[src/rtl/regfile_rename.sv]
// regfile_rename: architectural register file with a rename tag per register.
//   Decoder renames rd to a ROB entry (busy + tag). A ROB commit writes the
//   value and releases busy only if the committing entry is still the newest
//   producer. clear_all drops every in-flight rename. Two combinational read
//   ports forward a same-cycle commit so dispatch needs no bubble.
// Ports:
//   clk_in, rst_in (async, active-high), rdy_in (low = hold all state)
//   rename_en/rename_rd/rename_rob_id      : decoder rename of rd
//   rs1_id/rs2_id -> rsN_busy/tag/value    : operand lookups
//   commit_en/commit_rd/commit_rob_id/commit_value : ROB commit write
//   clear_all                              : flush all renames
//   busy_count                             : registered number of busy regs

module regfile_rename_rdport #(
  parameter int REG_NUM       = 32,
  parameter int REG_ID_BIT    = 5,
  parameter int ROB_WIDTH_BIT = 4,
  parameter int XLEN          = 32
) (
  input  logic                                   i_rdy,
  input  logic                                   i_commit_en,
  input  logic [REG_ID_BIT-1:0]                  i_commit_rd,
  input  logic [ROB_WIDTH_BIT-1:0]               i_commit_rob_id,
  input  logic [XLEN-1:0]                        i_commit_value,
  input  logic [REG_ID_BIT-1:0]                  i_rs_id,
  input  logic [REG_NUM-1:0]                     i_busy,
  input  logic [REG_NUM-1:0][ROB_WIDTH_BIT-1:0]  i_tag,
  input  logic [REG_NUM-1:0][XLEN-1:0]           i_value,
  output logic                                   o_busy,
  output logic [ROB_WIDTH_BIT-1:0]               o_tag,
  output logic [XLEN-1:0]                        o_value
);
  logic w_fwd;

  // Forward only while the commit will actually land this edge.
  assign w_fwd = i_rdy && i_commit_en && (i_commit_rd == i_rs_id);

  always_comb begin
    o_busy  = 1'b0;
    o_tag   = '0;
    o_value = '0;
    if (i_rs_id != '0) begin
      o_busy  = i_busy[i_rs_id];
      o_tag   = i_tag[i_rs_id];
      o_value = i_value[i_rs_id];
      if (w_fwd) begin
        o_value = i_commit_value;
        // Only the newest producer's commit makes the operand ready.
        if (i_busy[i_rs_id] && (i_tag[i_rs_id] == i_commit_rob_id))
          o_busy = 1'b0;
      end
    end
  end
endmodule

module regfile_rename #(
  parameter int REG_NUM       = 32,
  parameter int REG_ID_BIT    = 5,
  parameter int ROB_WIDTH_BIT = 4,
  parameter int XLEN          = 32
) (
  input  logic                     clk_in,
  input  logic                     rst_in,
  input  logic                     rdy_in,
  input  logic                     rename_en,
  input  logic [REG_ID_BIT-1:0]    rename_rd,
  input  logic [ROB_WIDTH_BIT-1:0] rename_rob_id,
  input  logic [REG_ID_BIT-1:0]    rs1_id,
  input  logic [REG_ID_BIT-1:0]    rs2_id,
  output logic                     rs1_busy,
  output logic [ROB_WIDTH_BIT-1:0] rs1_tag,
  output logic [XLEN-1:0]          rs1_value,
  output logic                     rs2_busy,
  output logic [ROB_WIDTH_BIT-1:0] rs2_tag,
  output logic [XLEN-1:0]          rs2_value,
  input  logic                     commit_en,
  input  logic [REG_ID_BIT-1:0]    commit_rd,
  input  logic [ROB_WIDTH_BIT-1:0] commit_rob_id,
  input  logic [XLEN-1:0]          commit_value,
  input  logic                     clear_all,
  output logic [REG_ID_BIT:0]      busy_count
);
  localparam int NUM_PORTS = 2;

  logic [REG_NUM-1:0]                    r_busy;
  logic [REG_NUM-1:0][ROB_WIDTH_BIT-1:0] r_tag;
  logic [REG_NUM-1:0][XLEN-1:0]          r_value;
  logic [REG_ID_BIT:0]                   r_busy_count;

  logic [REG_NUM-1:0]                    w_busy_nxt;
  logic [REG_NUM-1:0][ROB_WIDTH_BIT-1:0] w_tag_nxt;
  logic [REG_ID_BIT:0]                   w_cnt_nxt;
  logic                                  w_commit_wr;
  logic                                  w_rename_wr;

  assign w_commit_wr = commit_en && (commit_rd != '0);
  assign w_rename_wr = rename_en && (rename_rd != '0) && !clear_all;

  // Priority: commit release, then rename (a younger producer wins), then
  // flush clears everything. Tags survive a flush untouched.
  always_comb begin
    w_busy_nxt = r_busy;
    w_tag_nxt  = r_tag;
    if (w_commit_wr && r_busy[commit_rd] && (r_tag[commit_rd] == commit_rob_id))
      w_busy_nxt[commit_rd] = 1'b0;
    if (w_rename_wr) begin
      w_busy_nxt[rename_rd] = 1'b1;
      w_tag_nxt[rename_rd]  = rename_rob_id;
    end
    if (clear_all)
      w_busy_nxt = '0;
    w_busy_nxt[0] = 1'b0;
  end

  // busy_count tracks the post-edge busy vector so it is exact every cycle.
  always_comb begin
    w_cnt_nxt = '0;
    for (int i = 1; i < REG_NUM; i++)
      w_cnt_nxt = w_cnt_nxt + (REG_ID_BIT+1)'(w_busy_nxt[i]);
  end

  always_ff @(posedge clk_in or posedge rst_in) begin
    if (rst_in) begin
      r_busy       <= '0;
      r_tag        <= '0;
      r_value      <= '0;
      r_busy_count <= '0;
    end else if (rdy_in) begin
      r_busy       <= w_busy_nxt;
      r_tag        <= w_tag_nxt;
      r_busy_count <= w_cnt_nxt;
      // Value is written even on a tag mismatch; busy still guards readers.
      if (w_commit_wr)
        r_value[commit_rd] <= commit_value;
    end
  end

  assign busy_count = r_busy_count;

  logic [NUM_PORTS-1:0][REG_ID_BIT-1:0]    w_rs_id;
  logic [NUM_PORTS-1:0]                    w_rd_busy;
  logic [NUM_PORTS-1:0][ROB_WIDTH_BIT-1:0] w_rd_tag;
  logic [NUM_PORTS-1:0][XLEN-1:0]          w_rd_value;

  assign w_rs_id = {rs2_id, rs1_id};

  for (genvar g = 0; g < NUM_PORTS; g++) begin : g_rd
    regfile_rename_rdport #(
      .REG_NUM(REG_NUM), .REG_ID_BIT(REG_ID_BIT),
      .ROB_WIDTH_BIT(ROB_WIDTH_BIT), .XLEN(XLEN)
    ) u_rd (
      .i_rdy          (rdy_in),
      .i_commit_en    (commit_en),
      .i_commit_rd    (commit_rd),
      .i_commit_rob_id(commit_rob_id),
      .i_commit_value (commit_value),
      .i_rs_id        (w_rs_id[g]),
      .i_busy         (r_busy),
      .i_tag          (r_tag),
      .i_value        (r_value),
      .o_busy         (w_rd_busy[g]),
      .o_tag          (w_rd_tag[g]),
      .o_value        (w_rd_value[g])
    );
  end

  assign rs1_busy  = w_rd_busy[0];
  assign rs1_tag   = w_rd_tag[0];
  assign rs1_value = w_rd_value[0];
  assign rs2_busy  = w_rd_busy[1];
  assign rs2_tag   = w_rd_tag[1];
  assign rs2_value = w_rd_value[1];
endmodule

[config.mk]
export PLATFORM = asap7
export DESIGN_NAME = regfile_rename
export DESIGN_NICKNAME = d
export VERILOG_FILES = /design/src/rtl/regfile_rename.sv
export SDC_FILE = /design/constraint.sdc
export NUM_CORES = 2
export LEC_CHECK = 0
export CAP_MARGIN = 20
export CORE_UTILIZATION = 50
export CORNER = TC
export DETAILED_ROUTE_END_ITERATION = 16
export DONT_BUFFER_PORTS = 1
export PLACE_DENSITY = 0.68
export SYNTH_ARGS = -nofsm -noshare
export SYNTH_HDL_FRONTEND = slang
export SYNTH_SLANG_ARGS = --single-unit
[constraint.sdc]
# times in ps, capacitances in fF
create_clock -name clk_in -period 5630 [get_ports clk_in]
set_clock_uncertainty 10 [all_clocks]
set_input_delay 1126 -clock clk_in [delete_from_list [all_inputs] [get_ports clk_in]]
set_output_delay 1126 -clock clk_in [all_outputs]
set_load 2 [all_outputs]
==> flow_summary_export.csv <==
group,metric,value,unit
status,status,"finished, violations left",
status,violations,"max-slew violations",
synth,yosys_warnings,1,
timing,finalHoldViolCount,0,
finish,syn_to_final_growth,4.38,%
setup_path,crit_chain,"BUFx24 > BUFx6f > BUFx10 > BUFx3 > OA211x2 > OR3x1 > OA211x2 > OR3x1 > AO21x1 > OA211x2",
power,ir_drop,0.000364,V
clock_tree,cts_setup_buffers,0,
setup_path,start_kind,"primary input",
setup_path,crit_slowest_cell,"BUFx3",
power,leakagePower,0.878,uW
drt,wl_m3,17900,um
clock_tree,clk_root_buffer_cell,"BUFx16f",
synth,yosysUniqueCellTypes,40,
clock_tree,insertion_delay,103,ps
clock_tree,cts.sinks,1152,
floorplan,io_pins,146,
power,power_density,620,nW/um^2
floorplan,core-area,2270,sq um
drt,drtIter0Drc,3376,
global_routing,grt_pass1_vias,78300,
drt,finalWirelength,37000,um
timing,worst_pin_slew,385,ps
synth,synth_commonest_cells,"1861 x NAND2x1, 1259 x OA21x2, 1152 x DFFASRHQNx1",
placed_design,place.gp.congestion,0.611,
setup_path,cpLargestDelayFamily,"buffers and inverters",
timing,finalSetupTns,0,ps
power,finalPower,740,uW
clock_tree,clk_pin_slew_worst_paths,16,ps
drt,m2_length,10800,um
synth,ys_seq_elements,1152,
placed_design,hpwl,19900,um
setup_path,slowest_delay,110,ps
synth,synthTopCellsByArea,"DFFASRHQNx1 38%, NAND2x1 14%, OA21x2 11%, OA211x2 11%, AO21x1 5.6%",
synth,async_reset_ff_share,100,%
drt,vias,93500,
clock_tree,cts_made_buffers,68,
hold_path,hold_class,"reg -> reg",
clock_tree,ctsHtreeMaxLevel,3,
global_routing,grtUsageTotal,17.1,%
drt,postRouteAntennaNets,0,
timing,rsz0062_at_grt,"false",
finish,antenna_cells,0,
clock_tree,cts_resized,0,
global_routing,overflow,0,
timing,setup_violations,0,
synth,seq_area_frac_synth,38.2,%
clock_tree,clockBufferDepth,3,
timing,slew_headroom,-20.4,%
global_routing,grt_max_degree,292,
floorplan,die_h,49.8,um
setup_path,path_buf_inv,4,
drt,drc,0,
clock_tree,cts_tree,"done",
clock_tree,hold_buffers,0,
setup_path,cp_common_cell,"OA211x2",
floorplan,rows,176,
synth,yosysMostFrequentCell,"NAND2x1",
floorplan,die_area,2480,sq um
timing,period_needed,2998,ps
drt,wl_per_cell,3.76,um
finish,layout-drive-gt1-share,29.5,%
global_routing,grt_pass1_wl,51500,um
synth,synth-main-ff-cell,"DFFASRHQNx1",
finish,num-nets-final,9458,
timing,maxSlewViolCount,137,
setup_path,end_kind,"output pin",
timing,maxClockFrequency,334,MHz
setup_path,worstPathArrival,1862,ps
floorplan,start_util,50.3,%
floorplan,die_w,49.8,um
run,drv_cap,0,
drt,route.m4.wl,7010,um
synth,synth_top_area_share,38.2,%
setup_path,critical_path_class,"in -> out",
setup_path,cp_max_fo,152,
synth,synthesis.area,1140,sq um
drt,via_per_inst,9.48,
synth,synth_area_leader_cell,"DFFASRHQNx1",
synth,postSynthCellCount,8943,
drt,first_pass_iters,5,
setup_path,crit_required,4494,ps
placed_design,portBuffers,0,
timing,min_period_over_period,53.2,%
synth,synth_area_per_cell,0.128,sq um
## report_power, final
part / switching, uW / internal (uW) / leakage (uW)
logic: 101 / 117 / 0.604
registers: 31.1 / 259 / 0.217
clock network: 93.9 / 136 / 0.0570
## flip-flops by register name (all words and copies together) (netlist names)
name	flops
busy_count	5
r_tag	124
r_busy	31
r_value	992
## through the flow
stage	hold slack [ps]	setup WS [ps]	instances	util, %	cell area, sq um
after floorplan	45.3	1254	10100	-	1190
after global placement	47.9	2730	9731	50.8	1150
after detailed placement	48.3	2724	9731	50.8	1150
after CTS	48.6	2726	9851	52.4	1190
after global routing	49.6	2647	9859	52.5	1190
final	48.3	2632	9859	52.5	1190
## per-layer routing
metal	up-vias	share of wire, %	global-route usage (%)
M4	849	19	6.44
M7	-	0.057	0.0842
M1	30400	-	-
M6	4	0.049	0
M2	52300	29	39.2
M5	28	3.4	3.60
M3	9924	48	34.9
## final cells by class
class                      count  area, sq um
clock inverter                19         2.39
timing repair buffer         130         19.1
fill                       11700         1080
tap                          441         12.9
tie                         1153         50.4
inverter                     676         29.9
multi-input combinational   6187          608
clock buffer                 101         34.1
sequential                  1152          437
## layout by cell type (no fill, tap or decap), types with 3 or more instances in the layout
| cell | synthesis | final |
|---|---|---|
| AND2x2 | 110 | 110 |
| BUFx24 | 0 | 76 |
| BUFx8 | 0 | 7 |
| AOI22x1 | 4 | 4 |
| FAx1 | 24 | 24 |
| XNOR2x2 | 14 | 14 |
| AO22x1 | 9 | 9 |
| AND4x1 | 8 | 8 |
| AO33x2 | 26 | 26 |
| AO21x1 | 727 | 727 |
| OA21x2 | 1259 | 1259 |
| AO221x1 | 111 | 111 |
| NOR2x1 | 157 | 157 |
| XOR2x2 | 11 | 11 |
| BUFx10 | 0 | 18 |
| OR4x1 | 11 | 11 |
| AO32x1 | 28 | 28 |
| NAND2x1 | 1861 | 1861 |
| DFFASRHQNx1 | 1152 | 1152 |
| BUFx2 | 872 | 12 |
| BUFx16f | 0 | 9 |
| INVx8 | 0 | 4 |
| AOI21x1 | 13 | 13 |
| INVx2 | 0 | 3 |
| OR3x1 | 513 | 513 |
| OA31x2 | 4 | 4 |
| AND3x1 | 167 | 167 |
| BUFx6f | 7 | 31 |
| OA211x2 | 1067 | 1067 |
| OR5x1 | 7 | 7 |
| NOR3x1 | 4 | 4 |
| OR2x2 | 18 | 18 |
| INVx3 | 1 | 9 |
| OAI21x1 | 25 | 25 |
| INVx4 | 0 | 10 |
| INVx1 | 675 | 665 |
| TIEHIx1 | 1 | 1152 |
| BUFx3 | 40 | 78 |
## logic make-up (layout without fill, tap and decap cells)
kind of cell / Yosys count / count (layout) / synth area share (%)
xor+xnor: 25 / 25 / 0.351
buf+inv: 1602 / 926 / 8.63
fa+ha+maj: 26 / 26 / 0.451
simple gates: 2857 / 2857 / 21.9
flops: 1152 / 1152 / 38.2
compound gates: 3279 / 3279 / 30.4
other cells: 2 / 1153 / 0.00765
## final timing paths
path	startpoint	end	slack, ps	cells after the start
max in group asynchronous	rst_in	r_value[856]	4165	4
setup reg to reg	r_tag[53]	busy_count[3]	4469	29
hold reg to reg	r_value[55]	r_value[55]	48	1
hold / removal	r_value[55]	r_value[55]	48	1
setup / recovery	rs2_id[0]	rs2_value[17]	2632	10
min in group asynchronous	rst_in	busy_count[4]	1000	1
Power figures use the tool's default switching activity.
